`config.mk`:
```
export PLATFORM = ihp-sg13g2
export DESIGN_NAME = servo_sequencer
export DESIGN_NICKNAME = d
export VERILOG_FILES = /design/src/rtl/servo_sequencer.sv
export SDC_FILE = /design/constraint.sdc
export NUM_CORES = 1
export LEC_CHECK = 0
export ABC_AREA = 1
export BUFFER_PORTS_ARGS = -buffer_cell sg13g2_buf_2
export CAP_MARGIN = 20
export CORE_ASPECT_RATIO = 1.1
export CORE_UTILIZATION = 55
export CTS_CLUSTER_SIZE = 8
export DETAILED_ROUTE_END_ITERATION = 8
export PLACE_DENSITY_LB_ADDON = 0.2
export SETUP_SLACK_MARGIN = 0.15
export SLEW_MARGIN = 10
export SYNTH_ARGS = -nofsm -noshare
export SYNTH_HDL_FRONTEND = slang
export SYNTH_SLANG_ARGS = --single-unit
```
`constraint.sdc`:
```
create_clock -name clk -period 2.9 [get_ports clk]
set_input_delay 0.58 -clock clk [delete_from_list [all_inputs] [get_ports clk]]
set_output_delay 0.58 -clock clk [all_outputs]
set_load 0.02 [all_outputs]
```
`src/rtl/servo_sequencer.sv`:
```
// Four-joint servo position sequencer: accepts per-joint targets and slews each
// joint toward its target in bounded steps once per servo frame.
module servo_sequencer #(
  parameter int STEP_TICKS = 1_000_000,
  parameter int STEP_SIZE  = 5,
  parameter int HOME_POS   = 50
) (
  input  logic        clk,
  input  logic        rst,
  input  logic        enable,
  input  logic        halt,
  input  logic        cmd_valid,
  output logic        cmd_ready,
  input  logic [1:0]  cmd_joint,
  input  logic [6:0]  cmd_pos,
  output logic        cmd_err,
  output logic [3:0]  pwm_en,
  output logic [27:0] pos_bus,
  output logic        busy,
  output logic        done,
  output logic [1:0]  state_dbg
);

  localparam int CW = (STEP_TICKS > 1) ? $clog2(STEP_TICKS) : 1;
  localparam logic [CW-1:0] LAST = CW'(STEP_TICKS - 1);
  localparam logic signed [7:0] SS = 8'(STEP_SIZE);

  typedef enum logic [1:0] {
    S_DISABLED = 2'd0,
    S_IDLE     = 2'd1,
    S_MOVING   = 2'd2,
    S_HALTED   = 2'd3
  } state_t;

  state_t        state, state_nx;
  logic [6:0]    pos [4];
  logic [6:0]    tgt [4];
  logic [6:0]    pos_nx [4];
  logic [6:0]    tgt_nx [4];
  logic [CW-1:0] cnt, cnt_nx;
  logic          accept, legal, tick, done_nx, all_eq;

  // One step toward t, never past it; the difference is taken as 8-bit signed.
  function automatic logic [6:0] step_to(input logic [6:0] p, input logic [6:0] t);
    logic signed [7:0] d;
    d = $signed({1'b0, t}) - $signed({1'b0, p});
    if (d > SS)       return p + 7'(STEP_SIZE);
    else if (d < -SS) return p - 7'(STEP_SIZE);
    else              return t;
  endfunction

  // Handshake: a command transfers on any edge where cmd_valid && cmd_ready;
  // cmd_ready is registered and high only in IDLE and MOVING, and valid never waits on ready.
  always_comb begin
    accept   = cmd_valid && cmd_ready;
    legal    = (cmd_pos <= 7'd100);
    tick     = (state == S_MOVING) && (cnt == LAST);
    state_nx = state;
    cnt_nx   = '0;
    done_nx  = 1'b0;
    all_eq   = 1'b1;
    for (int j = 0; j < 4; j++) begin
      pos_nx[j] = pos[j];
      tgt_nx[j] = (accept && legal && cmd_joint == 2'(j)) ? cmd_pos : tgt[j];
    end
    if (!enable) begin
      state_nx = S_DISABLED;
      for (int j = 0; j < 4; j++) tgt_nx[j] = pos[j];
    end else begin
      case (state)
        S_DISABLED: state_nx = S_IDLE;
        S_IDLE: begin
          if (halt) begin
            state_nx = S_HALTED;
            for (int j = 0; j < 4; j++) tgt_nx[j] = pos[j];
          end else if (accept && legal && cmd_pos != pos[cmd_joint]) begin
            state_nx = S_MOVING;
          end
        end
        S_MOVING: begin
          if (halt) begin
            state_nx = S_HALTED;
            for (int j = 0; j < 4; j++) tgt_nx[j] = pos[j];
          end else begin
            cnt_nx = tick ? '0 : cnt + CW'(1);
            if (tick) begin
              // A joint being retargeted on this tick sits the step out.
              for (int j = 0; j < 4; j++) begin
                if (!(accept && cmd_joint == 2'(j))) pos_nx[j] = step_to(pos[j], tgt[j]);
                if (pos_nx[j] != tgt_nx[j]) all_eq = 1'b0;
              end
              if (all_eq) begin
                state_nx = S_IDLE;
                done_nx  = 1'b1;
              end
            end
          end
        end
        S_HALTED: if (!halt) state_nx = S_IDLE;
        default:  state_nx = S_DISABLED;
      endcase
    end
  end

  always_ff @(posedge clk) begin
    if (!rst) begin
      state     <= S_DISABLED;
      cnt       <= '0;
      for (int j = 0; j < 4; j++) begin
        pos[j] <= 7'(HOME_POS);
        tgt[j] <= 7'(HOME_POS);
      end
      pwm_en    <= 4'h0;
      cmd_ready <= 1'b0;
      cmd_err   <= 1'b0;
      busy      <= 1'b0;
      done      <= 1'b0;
    end else begin
      state     <= state_nx;
      cnt       <= cnt_nx;
      pos       <= pos_nx;
      tgt       <= tgt_nx;
      pwm_en    <= (state_nx == S_DISABLED) ? 4'h0 : 4'hF;
      cmd_ready <= (state_nx == S_IDLE) || (state_nx == S_MOVING);
      cmd_err   <= accept && !legal;
      busy      <= (state_nx == S_MOVING);
      done      <= done_nx;
    end
  end

  assign pos_bus   = {pos[3], pos[2], pos[1], pos[0]};
  assign state_dbg = state;

endmodule

```
; Word-level counts from Yosys, hierarchy flattened
; Cells that the tools add are included.
[totals]
ramBits = 0
word_cells = 136
out_inout_bits = 38
register_bits = 86
input_bits = 14
latchBits = 0
rom_bits = 0
mem_count = 0
[classes]
reduce_logical = 22
n_lt_le_gt_ge = 10
n_eq_ne = 14
mux = 56
add_sub_neg = 13
bitwise = 6
n_div = 0
n_shift = 0
mul = 0
[ops]
columns = operator, count
row1 = $mux 7, 34
row2 = $mux 28, 3
row3 = $ne 7x7->1, 5
row4 = $gt 8x4->1 const B, 4
row5 = $lt 8x4->1 const B, 4
row6 = $sub 7x7->8, 4
row7 = $add 7x3->7 const B, 4
row8 = $sub 7x3->7 const B, 4
row9 = $add 20x1->20 const B, 1
row10 = $eq 20x20->1 const B, 1
row11 = $bmux 7 s2, 1
row12 = $mux 2, 7
row13 = $logic_and 1x1->1, 13
row14 = $eq 2x2->1 const B, 5
row15 = $reduce_or 5->1, 2
row16 = $mux 1, 9
row17 = $pmux 2 s4, 1
row18 = $le 7x7->1 const B, 1
row19 = $eq 2x1->1 const B, 3
row20 = $logic_not 2->1, 3
row21 = $not 1->1, 5
row22 = $mux 4, 1
row23 = $reduce_and 4->1, 1
row24 = $ge 3x3->1 const B, 1
row25 = 4 further kinds, 4

; Longest topological paths before layout
; Gate-level depths: netlist of the first run.
[depth]
depth_word = 25
mapped_depth = 32
ltp_nobuf = 31

; Worst setup path before layout of the first run
; No wires, ideal clock.
[synth_path]
path_kind = flip-flop to flip-flop
from = reg pos (netlist bit pos_bus[21])
to = reg state[1], in the netlist state_dbg[1]
setup_time_ns = 0.118
path_buffers = 1
slack_ns = 0.748
synth_period_minus_slack_ns = 2.152
stages_incl_launch_ff = 29
required_time_ns = 2.782
t_arrival_ns = 2.035
cell_sequence = dfrbpq_1 buf_16 inv_8 nor2_2 o21ai_1 nand2_2 nand2_2 nand2_2 nand2_2 xnor2_1 nor2_2 nor2b_2 nand3_1 nand2_2 nand2_2 inv_4 nand2_1 nand2_1 nand2_1 xnor2_1 nand2_2 nor2_2 nand2_2 nor2_2 nand2_2 nand2_2 nand2_2 nor2b_2 nor2b_1
[synth_between]
elab_chain_cells = 20
word_cells_on_any_way = 30
cone_classes = 3 x add/sub / 2 x order compare / 2 x eq/ne / 22 x mux / 1 x reduce/logical
[synth_lines]
columns = item, line
row1 = from (decl), 36  ; logic [6:0] pos [4];
row2 = "from (signal, indexed assignment)", 110  ; pos[j] <= 7'(HOME_POS);
row3 = from (signal assigned), 121  ; pos <= pos_nx;
row4 = $sub 7x7->8, 46  ; d = $signed({1'b0, t}) - $signed({1'b0, p});
row5 = $lt 8x4->1, 48  ; else if (d < -SS) return p - 7'(STEP_SIZE);
row6 = $mux 7, 48
row7 = $mux 7, 47  ; if (d > SS) return p + 7'(STEP_SIZE);
row8 = $mux 7, 89  ; if (!(accept && cmd_joint == 2'(j))) pos_nx[j] = step_to(pos[j], tgt[j]);
row9 = $mux 7, 86  ; if (tick) begin
row10 = $mux 7, 81  ; if (halt) begin
row11 = $mux 7, 70  ; case (state)
row12 = [4 not listed], --
row13 = $mux 1, 81
row14 = $mux 1, 70
row15 = $mux 1, 66  ; if (!enable) begin
row16 = $mux 2, 92  ; if (all_eq) begin
row17 = $mux 2, 86
row18 = $mux 2, 81
row19 = $pmux 2 s4 (*), 70
row20 = $mux 2 (*), 66
row21 = to (signal assigned), 119  ; state <= state_nx;
row22 = to (decl), 35  ; state_t state, state_nx;
; Mark *: on every way between the ends. The rest lies on a longest branch, timed or not. The select of a mux whose other input is x is not followed.
; A chain may end at the register's enable or synchronous reset.

; Worst setup path after layout of the first run
[layout_path]
from = reg pos (netlist bit pos_bus[15])
to = reg state[1], in the netlist state_dbg[1]
[layout_between]
elab_chain_cells = 21
word_cells_on_any_way = 31
cone_classes = 3 x add/sub / 2 x order compare / 2 x eq/ne / 23 x mux / 1 x reduce/logical
[layout_lines]
columns = item, line
row1 = $sub 7x7->8, 46
row2 = $lt 8x4->1, 48
row3 = $mux 7, 48
row4 = $mux 7, 47
row5 = $mux 7, 89
row6 = $mux 7, 86
row7 = $mux 7, 81
row8 = $mux 7, 70
row9 = [5 not listed], --
row10 = $mux 1, 81
row11 = $mux 1, 70
row12 = $mux 1, 66
row13 = $mux 2, 92
row14 = $mux 2, 86
row15 = $mux 2, 81
row16 = $pmux 2 s4 (*), 70
row17 = $mux 2 (*), 66
; Marks and branches as above.

==> results of run 1 <==
## metrics by stage
step	area [um2]	utilization
final	15200	0.626
after CTS	15200	0.626
after detailed placement	14400	0.593
after global placement	14400	0.593
after global routing	15200	0.626
after floorplan	14200	-
## worst max-delay path, stage by stage (launching register included)
cell and delay (ps):
dfrbpq_1 240, inv_2 60, nor2_1 90, o21ai_1 120
nand2_2 50, nand2_2 60, nand2_2 40, nand2_2 60
xnor2_1 120, nor2_1 80, nor2b_1 120, nand3_1 230
nand2_2 160, nand2_1 80, nand3_1 50, nand2_1 100
nand3b_1 80, nand2_1 80, nor2_2 90, nand3_1 120
nor2_2 80, nand2_2 80, nand2_2 50, nand2_2 60
nor2b_2 50, nor2b_1 30
## final cells by class
type,count,share of cell area
Tie cell,83,0.0395
Inverter,132,0.0527
Clock buffer,17,0.0491
Clock inverter,13,0.00464
Timing Repair Buffer,101,0.0543
Multi-Input combinational cell,878,0.533
Sequential cell,83,0.267
## layer usage
metal | GRT usage | wire [um] | up-vias
Metal1 | - | - | 3927
Metal2 | 0.285 | 15000 | 3282
Metal3 | 0.166 | 12400 | 270
Metal4 | 0.00109 | 1770 | 0
Metal5 | 0 | 0 | -
## path summary, 6_finish.rpt
check / from / end / cells past startpoint
max: pos_bus[15] / state_dbg[1] / 25
min: cnt[0] / cnt[0] / 1
max reg2reg: pos_bus[15] / state_dbg[1] / 25
min reg2reg: cnt[0] / cnt[0] / 1
## cell families (layout without fill, tap and decap cells)
family / Yosys count / after routing / synth area share
xor+xnor: 80 / 80 / 0.0851
compound gates: 190 / 190 / 0.130
simple gates: 608 / 608 / 0.380
flops: 83 / 83 / 0.298
buf+inv: 192 / 263 / 0.106
other cells: 1 / 83 / 0.000532
## report_power, final
| group | internal (mW) | total [mW] | switching, mW |
|---|---|---|---|
| clock network | 0.839 | 1.24 | 0.399 |
| registers | 1.54 | 1.55 | 0.0168 |
| logic | 0.190 | 0.560 | 0.369 |
## flip-flops by register name, summed over array words and instances (netlist names)
signal     flops
state_dbg      2
cnt           20
pos_bus       28
busy           1
cmd_err        1
done           1
cmd_ready      1
pwm_en         1
tgt           28
## placed cells by master, fill, tap and decap left out, drive strengths merged
cell	netlist	final
xor2	4	4
tiehi	1	83
nor4	3	3
nand2	282	282
nor3	38	38
nand4	4	4
nor2	161	161
nand2b	20	20
nor2b	26	26
and2	2	2
a21o	6	6
xnor2	76	76
a21oi	89	89
buf	60	118
a22oi	13	13
nand3	70	70
o21ai	82	82
dfrbpq	83	83
nand3b	2	2
inv	132	145
==> results_dict.tcl, run 1 <==
set metrics [dict create \
    status "complete, but fails checks" \
    violations "max-fanout violations" \
    synth_area_per_cell_um2 11.8 \
    end_kind "register" \
    placed_cells 1277 \
    port_buffers 51 \
    synth_area_leader_cell "dfrbpq_1" \
    cts_resized 0 \
    fill_cells 1398 \
    synth_seq_cells 83 \
    yosysMostFrequentCell "nand2_1" \
    clk_pin_slew_ps 30 \
    clk_latency_ps 310 \
    cts-htree-levels 4 \
    yosysUniqueCellTypes 32 \
    cts_tree "done" \
    synth_top_area_frac 0.298 \
    rows 43 \
    grt.total_usage 0.110 \
    tap_cells 0 \
    wire_per_inst_um 22.3 \
    antenna_found_initial 0 \
    hold_viol 0 \
    worstHoldPathType "reg -> reg" \
    skew_ps 13.0 \
    multi_input_area_um2 8130 \
    cp.required_ps 3090 \
    nNetsFinal 1310 \
    cts.path.max_buffers 2 \
    start_util 0.561 \
    dp_hpwl_um 23800 \
    seq_area_um2 4070 \
    holdWs_ps 263 \
    grt_pass1_vias 7250 \
    rsz0062_at_grt "no" \
    total_power_mw 3.35 \
    period_minus_slack_ps 2480 \
    numCtsBuffers 17 \
    grt_overflow 0 \
    fin_crit_sh 0.856 \
    holdBufCountCts 0 \
    dp_slack_ps 393 \
    worst_slew_pin_slew_ps 287 \
    post-cts-setup-buffers 0 \
    io_pins 52 \
    grt_pass1_wl_um 46500 \
    synth_cells 1154 \
    path_max_fanout 8 \
    rrSetupSlack_ps 420 \
    finalSetupViolations 0 \
    die-area_um2 37100 \
    netlist_area_um2 13600 \
    die_width_um 185 \
    cp-start-kind "register" \
    drive_above_1_share 0.165 \
    synthTopCellsByCount "191 x nand2_1, 135 x nor2_1, 111 x inv_1, 91 x nand2_2, 87 x a21oi_1" \
    yosysSeqAreaShare 0.298 \
    routed_via_density 5.72 \
    ys_warn_count 1 \
    synth_ff_type "dfrbpq_1" \
    p_leak_nw 635 \
    die_h_um 200 \
    ir_worst_vdd_mv 10.9 \
    synth_area_leaders "dfrbpq_1 30%, nand2_1 10%, xnor2_1 8.1%" \
    syn2layout_area_growth_pct 11.7 \
    drc 0 \
    maxCapViolCount 0 \
    core_um2 24300 \
    fin_setup_tns_ps 0 \
    layout_setup_ws_ps 416 \
    drt_iter0_drc 516 \
    clock_sinks 83 \
    antenna_cells 0 \
    fmax_mhz 403 \
    crit_arrival_ps 2680 \
    path_class "reg -> reg" \
    totalWireLength_um 29200 \
    powerDensity_nw_per_um2 220 \
    detail-route-antenna-nets 0 \
    vias 7479 \
    relSlewSlack 0.885 \
    slew_violations 0 \
    gp_congestion 0.532 \
    grt_start_max_net_pins 17 \
    cts_root_buf "buf_8" \
    dr.pass1.iters 4 \
    drv_fanout 1 \
    stdcell_count 1307 \
]
Note: power is estimated with default switching activity, not from simulation.
==> run 2, diff against run 1 <==
--- a/config.mk
+++ b/config.mk
@@ -14,4 +14,5 @@
 export DETAILED_ROUTE_END_ITERATION = 8
 export PLACE_DENSITY_LB_ADDON = 0.2
+export RECOVER_POWER = 100
 export SETUP_SLACK_MARGIN = 0.15
 export SLEW_MARGIN = 10
==> constraint.sdc (replaced) <==
create_clock -name clk -period 2.9 [get_ports clk]
set_input_delay 0.58 -clock clk [delete_from_list [all_inputs] [get_ports clk]]
set_output_delay 0.58 -clock clk [all_outputs]
set_load 0.1 [all_outputs]
==> run 2 against run 1 <==
  * The flow still finishes with violations (max-fanout violations)
  * Worst hold slack barely moved
  * First-iteration DRC count rose by 1.6%
  * Via count barely moved
  * Non-clock buffer count did not move
  * Flip-flop and latch count did not move
  * Sequential power barely moved
  * Global-route usage did not move
  * Cell count did not move
  * Critical path type unchanged
==> results_dict.tcl, run 2 (synthesized netlist as in run 1, its figures left out) <==
set metrics [dict create \
    die-area_um2 37100 \
    syn2layout_area_growth_pct 10.8 \
    powerDensity_nw_per_um2 222 \
    grt.total_usage 0.110 \
    multi_input_area_um2 8090 \
    final_core_util 0.622 \
    clk_latency_ps 310 \
    final_cell_mix "196 x nand2_1, 139 x nor2_1, 128 x inv_1" \
    placed_cell_area_um2 14400 \
    wire_per_inst_um 22.3 \
    tap_cells 0 \
    finalSetupViolations 0 \
    post-cts-setup-buffers 0 \
    drive_above_1_share 0.123 \
    min_from "cnt[0]" \
    relSlewSlack 0.823 \
    cts_root_buf "buf_8" \
    holdBufCountCts 0 \
    cts_resized 0 \
    combPwrFrac 0.169 \
    switchingPower_uw 797 \
    port_buffers 51 \
    wl_metal2_um 15000 \
    fmax_mhz 386 \
    grt_overflow 0 \
    numCtsBuffers 17 \
    gp_congestion 0.532 \
    totalWireLength_um 29100 \
    path_class "reg -> reg" \
    die_h_um 200 \
    detail-route-antenna-nets 0 \
    antenna_cells 0 \
    clk_pin_slew_ps 30 \
    fin_setup_tns_ps 0 \
    drc 0 \
    total_power_mw 3.36 \
    grt_start_max_net_pins 17 \
    core_um2 24300 \
    cts_tree "done" \
    nNetsFinal 1310 \
    dp_hpwl_um 23800 \
    cp-start-kind "register" \
    end_kind "register" \
    routed_via_density 5.72 \
    p_int_mw 2.56 \
    cp.required_ps 3090 \
    netSwitchingFraction 0.237 \
    seq_area_um2 4070 \
    io_pins 52 \
    clock_sinks 83 \
    vias 7473 \
    layout_commonest_cell "nand2_1" \
    grt_pass1_wl_um 46500 \
    worstHoldPathType "reg -> reg" \
    fin_crit_sh 0.893 \
    drv_fanout 1 \
    clockPowerShare 0.368 \
    die_width_um 185 \
    slew_violations 0 \
    holdWs_ps 263 \
    path_max_fanout 8 \
    drt_iter0_drc 524 \
    violations "max-fanout violations" \
    p_seq_frac 0.462 \
    dr.pass1.iters 4 \
    rsz0062_at_grt "no" \
    cts-htree-levels 4 \
    skew_ps 12.8 \
    cts.path.max_buffers 2 \
    design_area_um2 15100 \
    ir_worst_vdd_mv 10.9 \
    fill_cells 1428 \
    maxCapViolCount 0 \
    rows 43 \
    grt_pass1_vias 7250 \
    startpoint "pos_bus[23]" \
    wl_metal3_um 12300 \
    start_util 0.561 \
    hold_viol 0 \
    metal4WireLength_um 1770 \
    status "complete, but fails checks" \
    rr_startpoint "pos_bus[23]" \
    p_leak_nw 634 \
    crit_arrival_ps 2780 \
    period_minus_slack_ps 2590 \
    antenna_found_initial 0 \
    worst_slew_pin_slew_ps 443 \
]
==> run 2: changes by cell type in the layout (fill, tap and decap cells not counted) <==
cell / before / now
nand2_2: 91 / 86
nor2b_1: 22 / 23
inv_1: 124 / 128
nor2b_2: 4 / 3
buf_2: 52 / 11
nor2_2: 26 / 22
inv_2: 12 / 8
buf_1: 49 / 90
nor2_1: 135 / 139
nand2_1: 191 / 196
==> run 2: final timing paths <==
check                               endpoint  slack (ps)  cells after the start
worst max-delay path            state_dbg[1]         310                     24
worst min register to register        cnt[0]         260                      1
worst min-delay path                  cnt[0]         260                      1
worst max register to register  state_dbg[1]         310                     24
==> run 2: final cells by class <==
type                    instances  area share
flip-flops and latches         83       0.269
inverters                     132      0.0526
tie cells                      83      0.0398
repair buffers                101      0.0498
clock buffers                  17      0.0495
multi-input cells             878       0.535
clock inverters                13     0.00468
==> run 2: power groups by stage <==
| stage | Sequential, mW | Combinational, mW | Clock (mW) |
|---|---|---|---|
| after global routing | 1.56 | 0.637 | 1.31 |
| after CTS | 1.55 | 0.566 | 1.26 |
| after detailed placement | 1.57 | 0.563 | 0 |
| after global placement | 1.57 | 0.554 | 0 |
| final | 1.55 | 0.569 | 1.24 |
| after floorplan | 1.57 | 0.437 | 0 |
==> run 2: per-layer routing <==
layer / global-route usage / up-vias / share of wire
Metal1: - / 3925 / -
Metal2: 0.285 / 3290 / 0.51
Metal3: 0.166 / 256 / 0.42
Metal4: 0.00109 / 2 / 0.061
Metal5: 0 / - / 0.0016
==> run 2: through the flow <==
stage | setup WS, ps | instances
2_1_floorplan | 453 | 1236
3_3_place_gp | 420 | 1277
3_5_place_dp | 393 | 1277
4_1_cts | 421 | 1307
5_1_grt | 92.4 | 1307
6_report | 311 | 1307
==> run 2: worst max-delay path: stages (launching register included) <==
cell      delay [ps]
dfrbpq_1         210
buf_1            230
inv_1            110
nand2_1           60
nand2_2           70
nand2_2           40
nand2_2           60
xnor2_1          120
nor2_2            60
nor2b_2          100
nand3_1          150
nand2_1          180
nand2_1          150
nand2_1           70
nand3_1          110
nand3_1           90
nand2_2           60
nor2_2            70
nand3_1          130
nor2_1           110
nand2_2           90
nand2_2           50
nand2_2           60
nor2b_2           50
nor2b_1           30
==> run 3, diff against run 2 <==
clock period = 2.3 ns   (was 2.9 ns; I/O delays follow)
==> run 3 against run 2 <==
  * The run still ends with max-fanout violations unresolved
  * Largest power group unchanged
  * Global-route usage about the same
  * Critical path type unchanged
  * Cell count increased by 8.4%
  * Utilization up 4.7 points
  * Sequential share of layout area fell by 1.7 points
==> results_dict.tcl, run 3 (synthesized netlist as in run 1, its figures left out) <==
set metrics [dict create \
    drv_fanout 1 \
    p_leak_nw 582 \
    syn2layout_area_growth_pct 19.2 \
    cp.required_ps 2480 \
    relSlewSlack 0.821 \
    slew_violations 0 \
    crit_arrival_ps 2420 \
    worst_slew_pin_slew_ps 448 \
    grt_start_max_net_pins 17 \
    fin_crit_sh 0.977 \
    die_width_um 185 \
    hold_viol 0 \
    violations "max-fanout violations" \
    skew_ps 6.88 \
    critPathBufInv 12 \
    rows 43 \
    routed_via_density 5.63 \
    wire_per_inst_um 21.3 \
    detail-route-antenna-nets 0 \
    numCtsBuffers 17 \
    gp_congestion 0.517 \
    cts-htree-levels 4 \
    clk_latency_ps 300 \
    max_stage_delay_ps 190 \
    path_class "reg -> reg" \
    layout_commonest_cell "buf_1" \
    status "complete, but fails checks" \
    nNetsFinal 1418 \
    cpMaxStageDelayCell "dfrbpq_2" \
    io_pins 52 \
    grt.total_usage 0.110 \
    cp-start-kind "register" \
    critical_path.top_delay_family "simple AND/OR/NAND/NOR gates" \
    clock_sinks 83 \
    finalSetupViolations 0 \
    maxCapViolCount 0 \
    tap_cells 0 \
    total_power_mw 4.37 \
    vias 7980 \
    grt_pass1_wl_um 46800 \
    drc 0 \
    grt_overflow 0 \
    antenna_cells 0 \
    totalWireLength_um 30200 \
    final_cell_mix "189 x buf_1, 166 x nand2_1, 122 x inv_1, 122 x nor2_1, 116 x nand2_2" \
    die_h_um 200 \
    final_core_util 0.669 \
    rrSetupSlack_ps 50 \
    ir_worst_vdd_mv 5.99 \
    drive_above_1_share 0.183 \
    powerDensity_nw_per_um2 269 \
    cts.path.max_buffers 2 \
    end_kind "register" \
    rsz0062_at_grt "yes" \
    die-area_um2 37100 \
    holdBufCountCts 0 \
    path_max_fanout 8 \
    dp_hpwl_um 23800 \
    cts_tree "done" \
    antenna_found_initial 0 \
    fmax_mhz 445 \
    dr.pass1.iters 5 \
    core_um2 24300 \
    drt_iter0_drc 616 \
    grt_pass1_vias 7556 \
    period_minus_slack_ps 2250 \
    start_util 0.561 \
    port_buffers 51 \
    clk_pin_slew_ps 30 \
    cts_root_buf "buf_8" \
    worstHoldPathType "reg -> reg" \
]
run 3: changes by cell type in the layout (fill, tap and decap cells not counted), moves of 9 or more:
| cell | previous run | this run |
|---|---|---|
| dfrbpq_2 | 0 | 17 |
| nor2_1 | 139 | 122 |
| nor2_2 | 22 | 39 |
| a21oi_2 | 2 | 12 |
| a21oi_1 | 87 | 77 |
| nand2_2 | 86 | 116 |
| buf_2 | 11 | 20 |
| buf_1 | 90 | 189 |
| dfrbpq_1 | 83 | 66 |
| nand2_1 | 196 | 166 |
run 3: layer usage:
layer	global-route usage	vias to the layer above	part of all wire	wire length, um
Metal4	0.00279	18	0.073	2200
Metal2	0.287	3511	0.51	15400
Metal5	0.00183	-	0.0067	202
Metal3	0.163	305	0.41	12400
Metal1	-	4146	-	-
run 3: power by group:
part	internal, mW	switching (mW)	total [mW]
combinational	0.313	0.540	0.853
clock	1.07	0.492	1.56
sequential	1.94	0.0194	1.96
total	3.32	1.05	4.37
run 3: area by class of cell:
| type | count | area (um2) |
|---|---|---|
| multi-input combinational | 878 | 8350 |
| clock buffer | 19 | 764 |
| inverter | 132 | 811 |
| fill | 1351 | 8070 |
| sequential | 83 | 4100 |
| tie | 83 | 602 |
| clock inverter | 13 | 70.8 |
| timing repair buffer | 209 | 1580 |
run 3: final timing paths:
path,start,to,depth (start not counted)
min,cnt[0],cnt[0],1
max reg2reg,tgt[8],pos_bus[14],28
min reg2reg,cnt[0],cnt[0],1
max,tgt[8],pos_bus[14],28
run 3: metrics by stage:
| step | setup slack, ps | instance area [um2] | setup TNS [ps] | instances | hold WS, ps |
|---|---|---|---|---|---|
| floorplan | 67.3 | 14300 | 0 | 1236 | 246 |
| global placement | -39.9 | 14800 | -66.1 | 1320 | 258 |
| detailed placement | -53.7 | 14800 | -93.1 | 1320 | 263 |
| CTS | 88.5 | 15900 | 0 | 1381 | 270 |
| global route | -153 | 16300 | -1050 | 1417 | 278 |
| finish | 52.7 | 16300 | 0 | 1417 | 269 |
run 3: timing repair:
action	4_1_cts	5_1_grt
setup buffers	29	36
pin swaps	11	41
gates resized for setup	21	44
setup endpoints to repair	4	9
